File: config.mk
export PLATFORM = ihp-sg13g2
export DESIGN_NAME = program_loader_flat
export DESIGN_NICKNAME = d
export VERILOG_FILES = /design/src/rtl/program_loader_if.sv /design/src/rtl/program_loader.sv /design/src/flat_wrapper.sv
export SDC_FILE = /design/constraint.sdc
export NUM_CORES = 1
export LEC_CHECK = 0
export BUFFER_PORTS_ARGS = -buffer_cell sg13g2_buf_1
export CORE_AREA = 24 24 143 146
export DETAILED_ROUTE_END_ITERATION = 6
export DIE_AREA = 0 0 167 170
export PLACE_DENSITY = 0.8
export SETUP_SLACK_MARGIN = 0.5
export SKIP_LAST_GASP = 1
export SYNTH_ARGS = -nofsm -noshare
export SYNTH_HDL_FRONTEND = slang
export SYNTH_SLANG_ARGS = --single-unit
File: constraint.sdc
create_clock -name clk -period 1.25 [get_ports clk]
set_input_delay 0.1875 -clock clk [delete_from_list [all_inputs] [get_ports clk]]
set_output_delay 0.1875 -clock clk [all_outputs]
set_load 0.02 [all_outputs]
File: src/rtl/program_loader_if.sv
// Host byte stream plus program-memory write port of the program loader.
// The loader attaches through the slave modport; the host/memory side uses master.
interface program_loader_if #(
  parameter int WORD_WIDTH = 16,
  parameter int ADDR_WIDTH = 8
);
  logic                  in_valid;
  logic [7:0]            in_data;
  logic                  in_ready;
  logic                  mem_we;
  logic [ADDR_WIDTH-1:0] mem_addr;
  logic [WORD_WIDTH-1:0] mem_wdata;

  modport master (
    output in_valid,
    output in_data,
    input  in_ready,
    input  mem_we,
    input  mem_addr,
    input  mem_wdata
  );

  modport slave (
    input  in_valid,
    input  in_data,
    output in_ready,
    output mem_we,
    output mem_addr,
    output mem_wdata
  );
endinterface

File: src/rtl/program_loader.sv
// Framed byte-stream writer for program memory; holds the CPU in reset while loading.
// Define LOADER_CHECKSUM_EN to require a trailing XOR checksum byte per frame.
module program_loader #(
  parameter int WORD_WIDTH = 16,
  parameter int ADDR_WIDTH = 8
) (
  input  logic            clk,
  input  logic            rst,
  program_loader_if.slave bus,
  output logic            cpu_rst,
  output logic            done,
  output logic            error
);

  localparam int BYTES = WORD_WIDTH / 8;
  localparam int BCW   = (BYTES > 1) ? $clog2(BYTES) : 1;
  localparam logic [7:0]  HEADER = 8'hA5;
  localparam logic [16:0] CAP    = 17'(2 ** ADDR_WIDTH);

  typedef enum logic [2:0] {
    IDLE,
    LEN_HI,
    LEN_LO,
    DATA,
    CHECK,
    DONE,
    ERR
  } state_t;

  // State entered once the payload (or an empty frame) has been consumed.
`ifdef LOADER_CHECKSUM_EN
  localparam state_t TAIL = CHECK;
`else
  localparam state_t TAIL = DONE;
`endif

  state_t state_reg;
  state_t state_next;

  logic [15:0]           len_reg;
  logic [BCW-1:0]        byte_cnt_reg;
  logic [16:0]           word_idx_reg;
  logic                  mem_we_reg;
  logic [ADDR_WIDTH-1:0] mem_addr_reg;
  logic [WORD_WIDTH-1:0] mem_wdata_reg;
  logic                  cpu_rst_reg;
  logic                  done_reg;
  logic                  error_reg;
`ifdef LOADER_CHECKSUM_EN
  logic [7:0]            cks_reg;
`endif

  logic                  accept;
  logic                  start_frame;
  logic                  write_word;
  logic                  word_last;
  logic                  frame_last;
  logic [15:0]           len_full;
  logic [WORD_WIDTH-1:0] word_shift;

  assign bus.in_ready  = ~rst & (state_reg != DONE);
  assign accept        = bus.in_valid & bus.in_ready;
  assign len_full      = {len_reg[15:8], bus.in_data};
  assign word_last     = (byte_cnt_reg == BCW'(BYTES - 1));
  assign frame_last    = word_last && (word_idx_reg == (17'(len_reg) - 17'd1));

  assign bus.mem_we    = mem_we_reg;
  assign bus.mem_addr  = mem_addr_reg;
  assign bus.mem_wdata = mem_wdata_reg;
  assign cpu_rst       = cpu_rst_reg;
  assign done          = done_reg;
  assign error         = error_reg;

  // word_shift is the word as it stands once the byte on in_data is appended.
  generate
    if (BYTES == 1) begin : g_single
      assign word_shift = bus.in_data;
    end else begin : g_multi
      logic [WORD_WIDTH-9:0] head_reg;

      always_ff @(posedge clk) begin
        if (rst) begin
          head_reg <= '0;
        end else if (accept && state_reg == DATA) begin
          head_reg <= word_shift[WORD_WIDTH-9:0];
        end
      end

      assign word_shift = {head_reg, bus.in_data};
    end
  endgenerate

  always_ff @(posedge clk) begin
    if (rst) begin
      state_reg <= IDLE;
    end else begin
      state_reg <= state_next;
    end
  end

  always_comb begin
    state_next  = state_reg;
    start_frame = 1'b0;
    write_word  = 1'b0;
    case (state_reg)
      IDLE, ERR: begin
        if (accept && bus.in_data == HEADER) begin
          state_next  = LEN_HI;
          start_frame = 1'b1;
        end
      end
      LEN_HI: begin
        if (accept) begin
          state_next = LEN_LO;
        end
      end
      LEN_LO: begin
        if (accept) begin
          if ({1'b0, len_full} > CAP) begin
            state_next = ERR;
          end else if (len_full == 16'd0) begin
            state_next = TAIL;
          end else begin
            state_next = DATA;
          end
        end
      end
      DATA: begin
        if (accept && word_last) begin
          write_word = 1'b1;
          if (frame_last) begin
            state_next = TAIL;
          end
        end
      end
`ifdef LOADER_CHECKSUM_EN
      CHECK: begin
        if (accept) begin
          state_next = (bus.in_data == cks_reg) ? DONE : ERR;
        end
      end
`endif
      DONE: begin
        state_next = IDLE;
      end
      default: begin
        state_next = IDLE;
      end
    endcase
  end

  always_ff @(posedge clk) begin
    if (rst) begin
      len_reg       <= '0;
      byte_cnt_reg  <= '0;
      word_idx_reg  <= '0;
      mem_we_reg    <= 1'b0;
      mem_addr_reg  <= '0;
      mem_wdata_reg <= '0;
      cpu_rst_reg   <= 1'b1;
      done_reg      <= 1'b0;
      error_reg     <= 1'b0;
`ifdef LOADER_CHECKSUM_EN
      cks_reg       <= '0;
`endif
    end else begin
      mem_we_reg <= 1'b0;

      if (start_frame) begin
        len_reg      <= '0;
        byte_cnt_reg <= '0;
        word_idx_reg <= '0;
        done_reg     <= 1'b0;
        error_reg    <= 1'b0;
`ifdef LOADER_CHECKSUM_EN
        cks_reg      <= '0;
`endif
      end

      if (accept) begin
        case (state_reg)
          LEN_HI: begin
            len_reg[15:8] <= bus.in_data;
`ifdef LOADER_CHECKSUM_EN
            cks_reg       <= cks_reg ^ bus.in_data;
`endif
          end
          LEN_LO: begin
            len_reg[7:0] <= bus.in_data;
`ifdef LOADER_CHECKSUM_EN
            cks_reg      <= cks_reg ^ bus.in_data;
`endif
          end
          DATA: begin
            byte_cnt_reg <= word_last ? '0 : byte_cnt_reg + BCW'(1);
`ifdef LOADER_CHECKSUM_EN
            cks_reg      <= cks_reg ^ bus.in_data;
`endif
          end
          default: begin
          end
        endcase
      end

      // The write strobe lands in the cycle right after the word's last byte.
      if (write_word) begin
        mem_we_reg    <= 1'b1;
        mem_addr_reg  <= word_idx_reg[ADDR_WIDTH-1:0];
        mem_wdata_reg <= word_shift;
        word_idx_reg  <= word_idx_reg + 17'd1;
      end

      if (state_next == DONE) begin
        done_reg <= 1'b1;
      end
      if (state_next == ERR) begin
        error_reg <= 1'b1;
      end

      // CPU is released only the cycle after a successful DONE.
      if (state_next inside {LEN_HI, LEN_LO, DATA, CHECK, ERR}) begin
        cpu_rst_reg <= 1'b1;
      end else if (state_reg == DONE) begin
        cpu_rst_reg <= 1'b0;
      end
    end
  end

endmodule

File: src/flat_wrapper.sv
// flat-port wrapper written by rule: the top's interface ports become plain ports
module program_loader_flat 
#(
  parameter int WORD_WIDTH = 16,
  parameter int ADDR_WIDTH = 8
)
  (clk, rst, cpu_rst, done, error, bus_in_valid, bus_in_data, bus_in_ready, bus_mem_we, bus_mem_addr, bus_mem_wdata);
  program_loader_if #(.WORD_WIDTH(WORD_WIDTH), .ADDR_WIDTH(ADDR_WIDTH)) bus_i ();
  input  logic clk;
  input  logic rst;
  output logic cpu_rst;
  output logic done;
  output logic error;
  input wire logic [$bits(bus_i.in_valid)-1:0] bus_in_valid;
  input wire logic [$bits(bus_i.in_data)-1:0] bus_in_data;
  output wire logic [$bits(bus_i.in_ready)-1:0] bus_in_ready;
  output wire logic [$bits(bus_i.mem_we)-1:0] bus_mem_we;
  output wire logic [$bits(bus_i.mem_addr)-1:0] bus_mem_addr;
  output wire logic [$bits(bus_i.mem_wdata)-1:0] bus_mem_wdata;
  assign bus_i.in_valid = bus_in_valid;
  assign bus_i.in_data = bus_in_data;
  assign bus_in_ready = bus_i.in_ready;
  assign bus_mem_we = bus_i.mem_we;
  assign bus_mem_addr = bus_i.mem_addr;
  assign bus_mem_wdata = bus_i.mem_wdata;
  program_loader #(.WORD_WIDTH(WORD_WIDTH), .ADDR_WIDTH(ADDR_WIDTH)) u_core (.clk(clk), .rst(rst), .bus(bus_i), .cpu_rst(cpu_rst), .done(done), .error(error));
endmodule
==> summary.md, run 1 <==
| Metric | Value |
|---|---|
| Arrival @ worst endpoint | 1.80 ns |
| Count of buffers inserted at the top-level ports | 39 |
| Startpoint types | flop |
| Pin count of the biggest net entering global routing | 17 |
| Combined flip-flop and latch cell area | 3650 um^2 |
| Top-level I/O count | 40 |
| Initial antenna violation count | 0 |
| Area growth from synthesis to final layout | 55.4% |
| Global-route wire length before repair | 32600 um |
| Final estimated routing congestion in global placement | 0.490 |
| Via count of the routed design | 5342 |
| Total setup violations reported at the end of the flow | 45 |
| Number of design-rule violations left by the first detailed-router iteration | 637 |
| Final hold violation count | 0 |
| Startpoint of the worst setup timing path | u_core.len_reg[5]$_SDFF_PP0_ |
| Routed length per instance | 31.9 um |
| Clock tree from TritonCTS | built |
| Number of flip-flops in the largest register | 17 |
| Critical register-to-register path endpoint | u_core.state_reg[2]$_SDFF_PP0_ |
| Slew at the pin closest to its max-slew limit | 0.270 ns |
| Crit path capture type | flop |
| Fill cell count | 408 |
| # Max-Cap Violations | 0 |
| N_taps | 0 |
| Maximum VDD drop | 8260 uV |
| Source-to-sink clock delay at the later pin of the worst-skew pair | 0.35 ns |
| Run status | finished, violations left |
| Total area of multi-input combinational cells | 3830 um^2 |
| Post-synth top area share | 0.476 |
| Final net count | 797 |
| Count of inserted antenna diode cells | 0 |
| Ratio of cells with drive above 1 in the final layout | 0.317 |
| CTS sink count | 73 |
| Kind of path behind the tightest hold check | input pin to flop |
| CTS buffer count | 17 |
| Crit path capture | u_core.state_reg[2]$_SDFF_PP0_ |
| Commonest cells after routing, fill and taps aside | 153 x sg13g2_buf_1, 73 x sg13g2_tiehi, 71 x sg13g2_buf_8, 47 x sg13g2_nand2_2, 46 x sg13g2_nand2_1 |
| Delay of the slowest cell on the worst path | 0.24 ns |
| Post-synth cell types | 35 |
| Final core area utilization | 0.841 |
| Via count of the first global-routing pass | 4665 |
| Placeable core area | 13900 um^2 |
| Mean Syn Cell Area | 15.2 um^2 |
| Worst flop-to-flop path startpoint | u_core.len_reg[5]$_SDFF_PP0_ |
| Part of the cycle the worst path needs | 1.27 |
| Dominant synthesized flop cell | sg13g2_dfrbpq_1 |
| Clock skew | 0.00642 ns |
| X dimension of the die | 167 um |
| Cell count of the worst hold path | 3 |
| Number of instances in the synthesized netlist | 495 |
| PnR Total Power | 0.00513 W |
| FF-to-FF path depth | 9 |
| Area of the mapped netlist | 7520 um^2 |
| Post-layout instance area | 11700 um^2 |
| Metal4 Resource Use GR | 0.0137 |
| Overall track demand over capacity in global routing | 0.101 |
| Violations in the final reports | max-fanout violations, negative setup slack |
| Final routed wirelength across all metal layers | 25500 um |
| Final antenna-violating net count | 0 |
| Maximum operating frequency | 628 MHz |
| Drt first pass iters | 5 |
| Max-fanout violation count | 1 |
| Power per Cell Area | 439 nW/um^2 |
| Clock-pin transition on the worst setup and hold timing paths | 0.04 ns |
| Max Root-Sink Buffers | 2 |
| Number of synthesis warnings | 1 |
| Portion of the post-synthesis area used by sequential elements | 0.476 |
| Remaining global-route overflow | 0 |
| Initial standard-cell utilization of the core | 0.541 |
| Slowest cell on the critical path | sg13g2_nor4_2 |
| Fraction of Metal3 tracks used by global routing | 0.130 |
| Critical path required time | 1.46 ns |
| Max-slew violation total from the final report | 0 |
| Reg2Reg Setup Slack | -0.34 ns |
| Remaining design rule violation count | 0 |
| Highest fanout seen on the critical path | 3 |
| Final min period | 1.59 ns |
| Unrepaired setup endpoints after global routing | yes |
| Count of standard-cell rows | 31 |
| Die height | 170 um |
| Cells along the critical path | nor4_2 > nand3_1 > buf_4 > buf_1 > nor4_2 > o21ai_1 > buf_4 > or4_1 > a21oi_1 |
| H-tree depth | 4 |
| Clock Root Buffer | sg13g2_buf_4 |
| Leading area contributor after synthesis | sg13g2_dfrbpq_1 |
| HPWL reported at the end of detailed placement | 12600 um |
| CP Class | flop to flop |
| Post-route worst setup slack | -0.343 ns |
| Number of flip-flops and latches in the synthesized netlist | 73 |
| Number of buffers inserted by hold repair at cts | 0 |
| Most frequent standard cell in the layout excluding fill and tap cells | sg13g2_buf_1 |
| Leakage | 269 nW |
| Metal2 demand-to-capacity share in global routing | 0.281 |
| Slew HR | 0.892 |
| Cell types occupying the most area after synthesis | sg13g2_dfrbpq_1 48%, sg13g2_nand2_1 9.0%, sg13g2_a21oi_1 6.8% |
| Placed inst area | 9090 um^2 |
| Busiest layer in global routing | Metal2 |
| DR vias/cell | 6.69 |
| Total Die Area | 28400 um^2 |
repair_timing:
action / in CTS / in global routing
resized for setup: 176 / 57
setup endpoints to repair: 102 / 102
pin swaps: 37 / 38
setup buffers: 54 / 28
endpoints found under the hold margin: 0 / 0
gates cloned: 0 / 0
per-stage QoR:
stage | setup slack (ns) | std cells | setup TNS [ns] | hold WS (ns)
global placement | -0.214 | 685 | -2.50 | 0.273
detailed placement | -0.266 | 685 | -4.68 | 0.281
CTS | -0.173 | 771 | -0.857 | 0.167
floorplan | -0.0506 | 567 | -0.102 | 0.272
finish | -0.343 | 799 | -4.30 | 0.197
global route | -0.413 | 799 | -6.45 | 0.184
layer usage:
layer / wire [um] / part of all wire
Metal5: 16 / 0.00063
Metal4: 4310 / 0.17
Metal3: 9290 / 0.36
Metal2: 11900 / 0.47
how the worst min path moves through the flow:
stage                                            startpoint                                 endpoint  slack, ns
floorplan           u_core.g_multi.head_reg[3]$_SDFFE_PP0P_    u_core.bus.mem_wdata[11]$_SDFFE_PP0P_       0.27
global placement        u_core.bus.mem_addr[5]$_SDFFE_PP0P_      u_core.bus.mem_addr[5]$_SDFFE_PP0P_       0.27
detailed placement      u_core.bus.mem_addr[5]$_SDFFE_PP0P_      u_core.bus.mem_addr[5]$_SDFFE_PP0P_       0.28
CTS                                          bus_in_data[7]  u_core.g_multi.head_reg[7]$_SDFFE_PP0P_       0.17
global route                                            rst     u_core.bus.mem_wdata[4]$_SDFFE_PP0P_       0.18
finish                                                  rst     u_core.bus.mem_wdata[4]$_SDFFE_PP0P_       0.20
synthesized netlist by cell type, drive strengths merged (2+ instances only):
library cell  instances
mux2                  3
or2                   8
nor3                 13
nand2                93
a21o                  2
o21ai                35
nor2                 29
dfrbpq               73
or4                   7
xnor2                 8
nor4                 12
nand3b                6
nand2b                6
nor2b                 9
buf                  45
a21oi                57
a22oi                10
xor2                 10
and2                  9
and4                  3
inv                  11
nand3                34
nand4                 8
layout make-up:
class                           count  share of cell area
Timing Repair Buffer              245               0.268
Tie cell                           73              0.0453
Inverter                           11             0.00528
Clock buffer                       25              0.0385
Sequential cell                    73               0.312
Clock inverter                      7             0.00326
Multi-Input combinational cell    365               0.327
kinds of logic after synthesis:
| group | count (synthesis) | synth area share |
|---|---|---|
| AO/OA/AOI/OAI | 105 | 0.132 |
| other | 1 | 0.000966 |
| multiplexers | 3 | 0.00724 |
| AND/OR/NAND/NOR | 239 | 0.283 |
| buffers and inverters | 56 | 0.0666 |
| XOR/XNOR | 18 | 0.0348 |
| flip-flops | 73 | 0.476 |
power breakdown:
part | internal [W] | switching (W)
logic | 0.0000324 | 0.000109
clock network | 0.00106 | 0.000775
registers | 0.00316 | 0.0000000868
worst max-delay path, delay by kind of cell, from the launching register on:
kind	cells	cell delay, ns
AO/OA/AOI/OAI	2	0.20
buffers and inverters	3	0.31
flip-flops	1	0.20
AND/OR/NAND/NOR	4	0.74
Power figures use the tool's default switching activity.
==> run 2, diff against run 1 <==
--- a/config.mk
+++ b/config.mk
@@ -5,10 +5,10 @@
 export SDC_FILE = /design/constraint.sdc
 export NUM_CORES = 1
 export LEC_CHECK = 0
-export BUFFER_PORTS_ARGS = -buffer_cell sg13g2_buf_1
-export CORE_AREA = 24 24 143 146
+export BUFFER_PORTS_ARGS = -buffer_cell sg13g2_buf_4
+export CORE_AREA = 18 18 137 140
 export DETAILED_ROUTE_END_ITERATION = 6
-export DIE_AREA = 0 0 167 170
+export DIE_AREA = 0 0 155 158
 export PLACE_DENSITY = 0.8
 export SETUP_SLACK_MARGIN = 0.5
 export SKIP_LAST_GASP = 1
==> run 2 against run 1 <==
  * The run still ends with max-fanout violations, negative setup slack unresolved
  * Count of clock-buffer cells in the layout stayed put
  * Maximum frequency is 2.7% lower
  * First-iteration DRC count is 9.9% higher
  * Sequential cell count stayed put
  * Combinational power is 6% higher
  * Global-route usage is 1.2 points higher
  * Critical endpoint is now u_core.state_reg[1]$_SDFF_PP0_
  * Sequential power hardly changed
  * Final cell count is 0.75% lower
==> summary.md, run 2 (synthesis gave the netlist of run 1 again) <==
| Metric | Value |
|---|---|
| Slew HR | 0.896 |
| Pin count of the biggest net entering global routing | 17 |
| Final min period | 1.64 ns |
| Crit path capture type | flop |
| Total Die Area | 24500 um^2 |
| # Max-Cap Violations | 0 |
| CTS buffer count | 17 |
| Final antenna-violating net count | 0 |
| Final estimated routing congestion in global placement | 0.487 |
| Total setup violations reported at the end of the flow | 23 |
| Clock Root Buffer | sg13g2_buf_4 |
| Count of placed standard cells in the final layout, fillers left out | 793 |
| Ratio of cells with drive above 1 in the final layout | 0.330 |
| Remaining design rule violation count | 0 |
| N_taps | 0 |
| Final hold violation count | 0 |
| Drt first pass iters | 5 |
| Run status | finished, violations left |
| Setup TNS | -3.16 ns |
| Clock skew | 0.00798 ns |
| Count of standard-cell rows | 32 |
| Maximum VDD drop | 14400 uV |
| Routed length per instance | 30.9 um |
| CP Class | flop to flop |
| Max-slew violation total from the final report | 0 |
| Clock-pin transition on the worst setup and hold timing paths | 0.04 ns |
| Unrepaired setup endpoints after global routing | yes |
| Initial standard-cell utilization of the core | 0.524 |
| Overall track demand over capacity in global routing | 0.113 |
| Initial antenna violation count | 0 |
| Slowest cell on the critical path | sg13g2_nand3_1 |
| Pre-CTS setup slack | -0.244 ns |
| Final core area utilization | 0.812 |
| Max-fanout violation count | 1 |
| Max Root-Sink Buffers | 2 |
| Critical path required time | 1.47 ns |
| Final routed wirelength across all metal layers | 24500 um |
| Number of placed instances with taps included | 688 |
| Delay of the slowest cell on the worst path | 0.23 ns |
| Via count of the first global-routing pass | 4406 |
| Startpoint types | flop |
| Remaining global-route overflow | 0 |
| Kind of path behind the tightest hold check | input pin to flop |
| Post-route worst setup slack | -0.388 ns |
| Part of the cycle the worst path needs | 1.31 |
| DR vias/cell | 6.65 |
| Number of design-rule violations left by the first detailed-router iteration | 700 |
| Global-route wire length before repair | 30700 um |
| Count of inserted antenna diode cells | 0 |
| H-tree depth | 4 |
| Violations in the final reports | max-fanout violations, negative setup slack |
| Placeable core area | 14300 um^2 |
| Highest fanout seen on the critical path | 3 |
| Post-layout instance area | 11600 um^2 |
| Most frequent standard cell in the layout excluding fill and tap cells | sg13g2_buf_1 |
| Count of buffers inserted at the top-level ports | 39 |
| Slew at the pin closest to its max-slew limit | 0.261 ns |
| Cells along the critical path | nor4_2 > nand3_1 > nor4_1 > nor3_1 > or2_1 > buf_1 > nor3_2 > o21ai_1 |
| Die height | 158 um |
| Top-level I/O count | 40 |
| Power per Cell Area | 442 nW/um^2 |
| Area growth from synthesis to final layout | 54.8% |
| HPWL reported at the end of detailed placement | 12700 um |
| X dimension of the die | 155 um |
| Maximum operating frequency | 611 MHz |
| Number of flip-flops in the largest register | 17 |
| Commonest cells after routing, fill and taps aside | 138 x sg13g2_buf_1, 73 x sg13g2_tiehi, 64 x sg13g2_buf_8, 55 x sg13g2_nand2_1, 42 x sg13g2_dfrbpq_2 |
| Via count of the routed design | 5275 |
| Final net count | 791 |
| CTS sink count | 73 |
| Placed inst area | 9400 um^2 |
| Source-to-sink clock delay at the later pin of the worst-skew pair | 0.35 ns |
| Leakage | 299 nW |
| Clock tree from TritonCTS | built |
| Arrival @ worst endpoint | 1.86 ns |
## run 2: cell count changes in the layout (fill, tap and decap cells not counted), sizes merged
| cell | before | now |
|---|---|---|
| buf | 270 | 264 |
## run 2: routing by layer
metal   track usage  routed length [um]  vias to the layer above
Metal4       0.0102                4040                       16
Metal3        0.136                8250                      559
Metal2        0.334               12200                     2436
Metal5     0.000438                  66                        -
Metal1            -                   -                     2264
## run 2: power by group
part | switching (W) | internal (W) | total [W]
Clock | 0.000782 | 0.00106 | 0.00184
Sequential | 0.0000000852 | 0.00316 | 0.00316
Combinational | 0.000103 | 0.0000454 | 0.000149
Total | 0.000885 | 0.00426 | 0.00514
## run 2: path summary, 6_finish.rpt
| kind | startpoint | to | slack (ns) | cells past startpoint |
|---|---|---|---|---|
| min | bus_in_data[3] | u_core.bus.mem_wdata[3]$_SDFFE_PP0P_ | 0.09 | 4 |
| min reg2reg | u_core.g_multi.head_reg[3]$_SDFFE_PP0P_ | u_core.bus.mem_wdata[11]$_SDFFE_PP0P_ | 0.32 | 2 |
| max | u_core.len_reg[6]$_SDFF_PP0_ | u_core.state_reg[1]$_SDFF_PP0_ | -0.39 | 8 |
| max reg2reg | u_core.len_reg[6]$_SDFF_PP0_ | u_core.state_reg[1]$_SDFF_PP0_ | -0.39 | 8 |
## run 2: metrics by stage
step / hold slack, ns / total power, W
after floorplan: 0.272 / 0.00324
after global placement: 0.284 / 0.00331
after detailed placement: 0.290 / 0.00331
after CTS: 0.0878 / 0.00506
after global routing: 0.0662 / 0.00526
final: 0.0943 / 0.00514
## run 2: worst max-delay path, delay by kind of cell (launching register included)
| family | cells | cell delay, ns |
|---|---|---|
| and+or+nand+nor | 6 | 1.10 |
| DFF | 1 | 0.21 |
| AOI/OAI and AO/OA | 1 | 0.10 |
| buffers and inverters | 1 | 0.10 |
## run 2: timing repair
action | 4_1_cts | 5_1_grt
hold buffers | 0 | 0
endpoints found under the setup margin | 102 | 102
hold endpoints to repair | 0 | 0
gates resized for setup | 144 | 53
pin swaps | 49 | 46
setup buffers | 42 | 31
## run 2: cell type report
| class | count | area (um^2) |
|---|---|---|
| clock buffer | 25 | 450 |
| sequential | 73 | 3650 |
| timing repair buffer | 239 | 3080 |
| fill | 454 | 2700 |
| tie | 73 | 530 |
| clock inverter | 7 | 38.1 |
| inverter | 11 | 65.3 |
| multi-input combinational | 365 | 3820 |
